===== config.mk =====
export PLATFORM = ihp-sg13g2
export DESIGN_NAME = inst_cache
export DESIGN_NICKNAME = d
export VERILOG_FILES = /design/src/rtl/inst_cache_pkg.sv /design/src/rtl/inst_cache_array.sv /design/src/rtl/inst_cache.sv
export SDC_FILE = /design/constraint.sdc
export NUM_CORES = 2
export LEC_CHECK = 0
export BUFFER_PORTS_ARGS = -buffer_cell sg13g2_buf_4
export CORE_MARGIN = 17
export CORE_UTILIZATION = 40
export CTS_CLUSTER_SIZE = 4
export DETAILED_ROUTE_END_ITERATION = 12
export SETUP_SLACK_MARGIN = 0.02
export SLEW_MARGIN = 10
export SYNTH_ARGS = -nofsm -noshare
export SYNTH_HDL_FRONTEND = slang
export SYNTH_SLANG_ARGS = --single-unit

===== constraint.sdc =====
create_clock -name clk -period 1.9 [get_ports clk]
set_clock_uncertainty 0.2 [all_clocks]
set_input_delay 0.285 -clock clk [delete_from_list [all_inputs] [get_ports clk]]
set_output_delay 0.285 -clock clk [all_outputs]
set_load 0.01 [all_outputs]

===== src/rtl/inst_cache_pkg.sv =====
// Shared geometry constants, FSM state encoding and storage types for the
// direct-mapped instruction cache.
package icache_types;

  localparam int S_OFFSET = 5;
  localparam int S_INDEX  = 3;
  localparam int S_TAG    = 32 - S_INDEX - S_OFFSET;
  localparam int S_LINE   = 8 * (1 << S_OFFSET);
  localparam int N_SETS   = 1 << S_INDEX;

  typedef enum logic {
    IDLE,
    FILL
  } icache_state_t;

  typedef logic [S_TAG-1:0]   tag_t;
  typedef logic [S_INDEX-1:0] index_t;
  typedef logic [S_LINE-1:0]  line_t;

endpackage


===== src/rtl/inst_cache_array.sv =====
// Valid/tag/data storage for the instruction cache: one write port and an
// asynchronous read port, both addressed by set index.
module icache_array
  import icache_types::*;
(
  input  logic   clk,
  input  logic   rst,
  input  logic   we,
  input  index_t w_index,
  input  tag_t   w_tag,
  input  line_t  w_line,
  input  index_t r_index,
  output logic   r_valid,
  output tag_t   r_tag,
  output line_t  r_line
);

  logic [N_SETS-1:0] valid;
  tag_t              tags  [N_SETS];
  line_t             lines [N_SETS];

  always_ff @(posedge clk or negedge rst) begin
    if (!rst) begin
      valid <= '0;
    end else if (we) begin
      valid[w_index] <= 1'b1;
    end
  end

  // Tag and data carry no reset; valid alone qualifies them.
  always_ff @(posedge clk) begin
    if (we) begin
      tags[w_index]  <= w_tag;
      lines[w_index] <= w_line;
    end
  end

  assign r_valid = valid[r_index];
  assign r_tag   = tags[r_index];
  assign r_line  = lines[r_index];

endmodule


===== src/rtl/inst_cache.sv =====
// Read-only direct-mapped instruction cache: zero-latency hits, line fill
// from the instruction-side pmem port on a miss.
module inst_cache
  import icache_types::*;
(
  input  logic          clk,
  input  logic          rst,
  input  logic          inst_read,
  input  logic [31:0]   inst_addr,
  output logic [31:0]   inst_rdata,
  output logic          inst_resp,
  output logic          pmem_read,
  output logic [31:0]   pmem_address,
  input  logic [255:0]  pmem_rdata,
  input  logic          pmem_resp
);

  icache_state_t state, state_d;

  tag_t        req_tag;
  index_t      req_index;
  logic [2:0]  req_word;
  logic        unused_addr_bits;

  tag_t        fill_tag;
  index_t      fill_index;

  logic        arr_we;
  logic        arr_valid;
  tag_t        arr_tag;
  line_t       arr_line;
  logic        hit;

  assign req_tag          = inst_addr[31 -: S_TAG];
  assign req_index        = inst_addr[S_OFFSET +: S_INDEX];
  assign req_word         = inst_addr[S_OFFSET-1:2];
  assign unused_addr_bits = ^inst_addr[1:0];

  icache_array u_array (
    .clk     (clk),
    .rst     (rst),
    .we      (arr_we),
    .w_index (fill_index),
    .w_tag   (fill_tag),
    .w_line  (pmem_rdata),
    .r_index (req_index),
    .r_valid (arr_valid),
    .r_tag   (arr_tag),
    .r_line  (arr_line)
  );

  assign hit = inst_read & arr_valid & (arr_tag == req_tag);

  always_ff @(posedge clk or negedge rst) begin
    if (!rst) begin
      state <= IDLE;
    end else begin
      state <= state_d;
    end
  end

  // Miss address is captured once so the fill stays stable even if the
  // requester misbehaves while the line is in flight.
  always_ff @(posedge clk) begin
    if (state == IDLE && inst_read && !hit) begin
      fill_tag   <= req_tag;
      fill_index <= req_index;
    end
  end

  always_comb begin
    state_d      = state;
    inst_resp    = 1'b0;
    inst_rdata   = '0;
    pmem_read    = 1'b0;
    pmem_address = '0;
    arr_we       = 1'b0;
    case (state)
      IDLE: begin
        if (hit) begin
          inst_resp  = 1'b1;
          inst_rdata = arr_line[{req_word, 5'b0} +: 32];
        end else if (inst_read) begin
          state_d = FILL;
        end
      end
      FILL: begin
        pmem_read    = 1'b1;
        pmem_address = {fill_tag, fill_index, {S_OFFSET{1'b0}}};
        if (pmem_resp) begin
          arr_we  = 1'b1;
          state_d = IDLE;
        end
      end
      default: state_d = IDLE;
    endcase
  end

endmodule


After elaboration in Yosys (flattened, before gate mapping)
Memory sizes are Yosys's and may differ from the RTL's.
Cells that the tools add are included.
{"block": "totals", "register_bits": 36, "ramBits": 2240, "in_bits": 292, "out_inout_bits": 66, "wordCells": 37, "mem_count": 2}
{"memory": "u_array.lines", "words": 8, "word_bits": 256, "rd": 1, "rd_clocked_by_memory_dff": 0, "wr": 1, "line_no": "inst_cache_array.sv:20", "source": "line_t lines [N_SETS];"}
{"memory": "u_array.tags", "words": 8, "word_bits": 24, "rd": 1, "rd_clocked_by_memory_dff": 0, "wr": 1, "line_no": "inst_cache_array.sv:19", "source": "tag_t tags [N_SETS];"}
{"block": "classes", "order_cmp": 3, "n_eq_ne": 1, "shift": 1, "n_mux": 18, "bitwise": 4, "n_reduce_logical": 4}
{"cell": "$shiftx A256 B9 Y32", "count": 1}
{"cell": "$mux W32", "count": 3}
{"cell": "$eq A24 B24 Y1", "count": 1}
{"cell": "$mux W1", "count": 12}
{"cell": "$lt A3 B4 Y1 const B", "count": 2}
{"cell": "$or A8 B8 Y8", "count": 1}
{"cell": "$bmux W1 S3", "count": 1}
{"cell": "$demux W1 S3", "count": 1}
{"cell": "$ge A3 B1 Y1 const B", "count": 1}
{"cell": "$logic_and A1 B1 Y1", "count": 3}
{"cell": "$and A1 B1 Y1", "count": 2}
{"cell": "$pmux W1 S2", "count": 1}
{"cell": "$logic_not A1 Y1", "count": 1}
{"cell": "$not A1 Y1", "count": 1}

Depth between registers and ports, before layout
{"block": "depth", "word_depth": 6, "ltp_mapped": 13, "ltp_nobuf": 8}

Modules after synthesis
Synthesis repeated with hierarchy kept, for this count alone.
{"block": "unflattened", "cells_unflattened": 6524, "area_unflattened_um2": 200649.8}
{"module": "icache_array", "instances": 1, "cells_per_inst": 6066, "area_each_um2": 193308.0, "seq_area_each_um2": 110126.8}
{"module": "inst_cache", "instances": 1, "cells_per_inst": 458, "area_each_um2": 7341.9, "seq_area_each_um2": 1371.7}

Worst setup path after synthesis
OpenSTA, ideal clock, no wires.
{"block": "synth_timing", "path_type": "input -> output", "from": "in inst_addr[7]", "to": "out inst_rdata[21]", "arrival_time_ns": 1.568, "required_ns": 1.415, "slack_ns": -0.153, "path_stages": 10, "path_buffers": 6, "path_cell_list": "buf_16 buf_8 buf_8 buf_8 buf_4 buf_4 mux4_1 mux4_1 mux4_1 and2_1"}
{"block": "synth_via", "elab_chain_cells": 6}
{"element": "start, declared", "line_no": "inst_cache.sv:9", "source": "input logic [31:0] inst_addr,"}
{"element": "parallel branches: the longest is 4 deep, another holds $mem_v2 Z8 W256"}
{"element": "$mux W32 *", "line_no": "inst_cache.sv:80", "source": "if (hit) begin"}
{"element": "$mux W32 *", "line_no": "inst_cache.sv:78", "source": "case (state)"}
{"element": "end, declared", "line_no": "inst_cache.sv:10", "source": "output logic [31:0] inst_rdata,"}
Every way passes the cells marked *. The select of a mux whose other input is x is not followed.

Worst setup path in the final report
{"block": "layout_timing", "from": "mem u_array.tags[7][20] (netlist bit)", "to": "out inst_rdata[7]"}
{"block": "layout_via", "elab_chain_cells": 5}
{"element": "start, declared", "line_no": "inst_cache_array.sv:19"}
{"element": "$mem_v2 Z8 W24"}
{"element": "$eq A24 B24 Y1", "line_no": "inst_cache.sv:52", "source": "assign hit = inst_read & arr_valid & (arr_tag == req_tag);"}
{"element": "$and A1 B1 Y1", "line_no": "inst_cache.sv:52"}
{"element": "$mux W32", "line_no": "inst_cache.sv:80"}
{"element": "$mux W32", "line_no": "inst_cache.sv:78"}
No other way between the ends.

==> impl_metrics.ini <==
[worst_hold_path]
hp-start = u_array.valid[5]$_DFFE_PN0P_
worstHoldPathType = register to register
whs_path_depth = 1
hold_path_end = u_array.valid[5]$_DFFE_PN0P_

[clock_network]
cts_tree = built
cts_max_path_buffers = 4
path_clk_slew_ns = 0.02
cts.htree.levels = 7
clock_latency_ns = 0.49
numClockSinks = 2276
cts_made_buffers = 714
root_buffer = buf_16

[final_layout]
instances_no_fill = 10505
drive_gt1_share_pct = 18.2
areaGrowthSynthToFinish_pct = 38.4
nets = 10719
final_util_pct = 55.8

[worst_setup_path]
cp-start-kind = register
r2r_slack_ns = -0.09
rr_worst_depth = 11
path_max_fanout = 8
cp_cell_sequence = mux4_1 > mux2_1 > xnor2_1 > buf_2 > nand4_1 > nor4_2 > nand3_1 > buf_8 > buf_16 > buf_16 > nor2_2 > buf_8
path_buf_inv = 5
crit_path_top_delay_cell = nand3_1
cp_top_family = simple AND/OR/NAND/NOR gates
timing.rr.end = fill_tag[18]$_DFFE_PP_
criticalPathCategory = register to output port
path_depth = 12
cp.required_ns = 1.41
endpoint_kind = output port
slowest_delay_ns = 0.31
worstPathArrival_ns = 2.47
r2r-start = u_array.tags[7][20]$_DFFE_PP_

[timing]
fin_ws_ns = -1.05
finalSetupViolations = 60
max_freq_mhz = 339
worst_slew_pin_slew_ns = 0.453
drv_slew = 0
drv_fanout = 1
min_period_ns = 2.95
grt_setup_unrepaired = true
finalCritPeriodShare_pct = 155
slew_headroom_pct = 81.9
final_hold_viol_count = 0

[global_routing]
grt-ovfl-total = 0
antenna_found_initial = 72
grt_max_degree = 17
grt_pass1_wl_um = 610000
grt_pass1_vias = 70405
grt_use_total_pct = 10.2

[logic_synthesis]
synth_area_leaders = dfrbpq_1, mux2_1, mux4_1, buf_2, buf_1
syn_inst = 6341
synthesis.area_mm2 = 0.190
synth_area_leader_cell = dfrbpq_1
synth.avg_cell_area_um2 = 29.9
synth_cell_types = 30
ys_seq_elements = 2276
yosysSeqAreaShare_pct = 58.7
synth_top_area_share_pct = 58.7
yosysWarnings = 1

[outcome]
violations = fanout limit, setup timing
outcome = complete, but fails checks

[floorplan]
core-area_mm2 = 0.471
nWellTaps = 0
ios = 358
die_y_um = 723
rows = 181
initial_core_util_pct = 40.3
dieWidth_um = 723
dieArea_mm2 = 0.523

[placed_design]
place_inst = 9391
portBuffers = 350
globalplace.congestion = 0.501
place_worst_setup_slack_ns = -1.12
hpwlAfterDp_um = 319000

[pwr]
irDropWorstVdd_v = 0.0124
p_leak_nw = 15800
power_mw = 218
power.density_mw_per_mm2 = 829

[routing]
vias_per_cell = 5.93
ant_nets = 0
wirelength_um = 424000
wl_per_cell_um = 40.4
drtIter0Drc = 2455
dr.pass1.iters = 5
vias = 62290
drc_errors = 0

[run]
drv_cap = 0
==> how the worst max path moves through the flow <==
stage | start | endpoint
5_1_grt | u_array.tags[7][20]$_DFFE_PP_ | inst_rdata[28]
6_report | u_array.tags[7][20]$_DFFE_PP_ | inst_rdata[7]
4_1_cts | u_array.tags[5][20]$_DFFE_PP_ | inst_rdata[7]
3_3_place_gp | inst_addr[7] | inst_rdata[31]
3_5_place_dp | inst_addr[7] | inst_rdata[31]
2_1_floorplan | inst_addr[7] | inst_rdata[11]
==> cell type report <==
cell class | count | area (um2)
clock buffer | 785 | 35600
antenna | 9 | 49.0
tie | 2272 | 16500
sequential | 2276 | 112000
multi-input combinational | 3311 | 71200
timing repair buffer | 1849 | 27900
inverter | 3 | 50.8
fill | 22093 | 208000
==> power breakdown <==
group,internal [mW],switching (mW)
Clock,59.8,21.1
Combinational,21.2,10.8
Sequential,96.6,8.29
Total,178,40.2
==> per-layer routing <==
| metal | track usage, % | wire length, um | up-vias |
|---|---|---|---|
| Metal1 | - | - | 32178 |
| Metal4 | 0.0884 | 4540 | 120 |
| Metal3 | 17.3 | 195000 | 593 |
| Metal5 | 0 | 890 | - |
| Metal2 | 23.8 | 223000 | 29399 |
==> kinds of logic after synthesis <==
family                    synth area share, %
other                                 0.00764
muxes                                    36.1
xor gates and xnor gates                0.183
and+or+nand+nor                         0.792
buffers and inverters                    3.81
DFF                                      58.7
AOI/OAI and AO/OA                       0.347
==> timing repair <==
item / in CTS / in global routing
gates cloned: 0 / 0
endpoints found under the setup margin: 114 / 114
hold buffers: 313 / 0
setup buffers: 8 / 5
endpoints found under the hold margin: 2085 / 0
pin swaps: 24 / 4
gates resized for setup: 62 / 31
==> flip-flops by register name, indices dropped and copies added (netlist names) <==
signal and count:
u_array.valid 8, u_array.tags 192, state 1, fill_tag 24, u_array.lines 2048, fill_index 3
==> through the flow <==
step | setup TNS (ns) | instance area (um2) | hold slack [ns]
detailed placement | -52.24 | 221000 | 0.103
global placement | -51.18 | 221000 | 0.102
floorplan | -3.68 | 207000 | 0.0848
CTS | -45.15 | 263000 | 0.000296
finish | -34.98 | 263000 | 0.108
global route | -50.99 | 263000 | 0.0154
==> placed cells by master, fill, tap and decap left out <==
cell	instances
or2_1	8
nand2_1	36
buf_1	449
nand3_1	4
mux4_1	669
nand4_1	6
o21ai_1	17
buf_8	375
buf_16	835
nor2_1	12
tiehi	2267
a21oi_1	54
buf_4	450
nand3b_1	1
nand2b_1	28
dlygate4sd3_1	313
buf_2	212
nor2b_1	2
nor4_2	1
a21oi_2	1
nor2_2	22
inv_1	1
dfrbpq_2	2
mux2_1	2378
dfrbpq_1	2274
and2_1	37
inv_16	1
and2_2	8
xnor2_1	24
tielo	5
nor3_1	2
nor3_2	1
inv_4	1
antennanp	9
==> worst register-to-register path: stages, from the launching register on <==
cell,delay [ns]
dfrbpq_1,0.17
mux4_1,0.20
mux2_1,0.15
xnor2_1,0.15
buf_2,0.12
nand4_1,0.10
nor4_2,0.20
buf_1,0.12
a21oi_2,0.11
buf_8,0.13
buf_16,0.09
mux2_1,0.14
==> cell usage after synthesis, drive strengths merged <==
cell and instances:
nor2 34, tiehi 1, nand3b 1, nand2 36
nor2b 2, nor3 3, buf 749, xnor2 24
nand2b 28, mux2 2378, o21ai 17, and2 45
mux4 669, nand4 6, nor4 1, tielo 1
dfrbpq 2276, a21oi 55, inv 3, nand3 4
or2 8
Note: power is estimated with default switching activity, not from simulation.
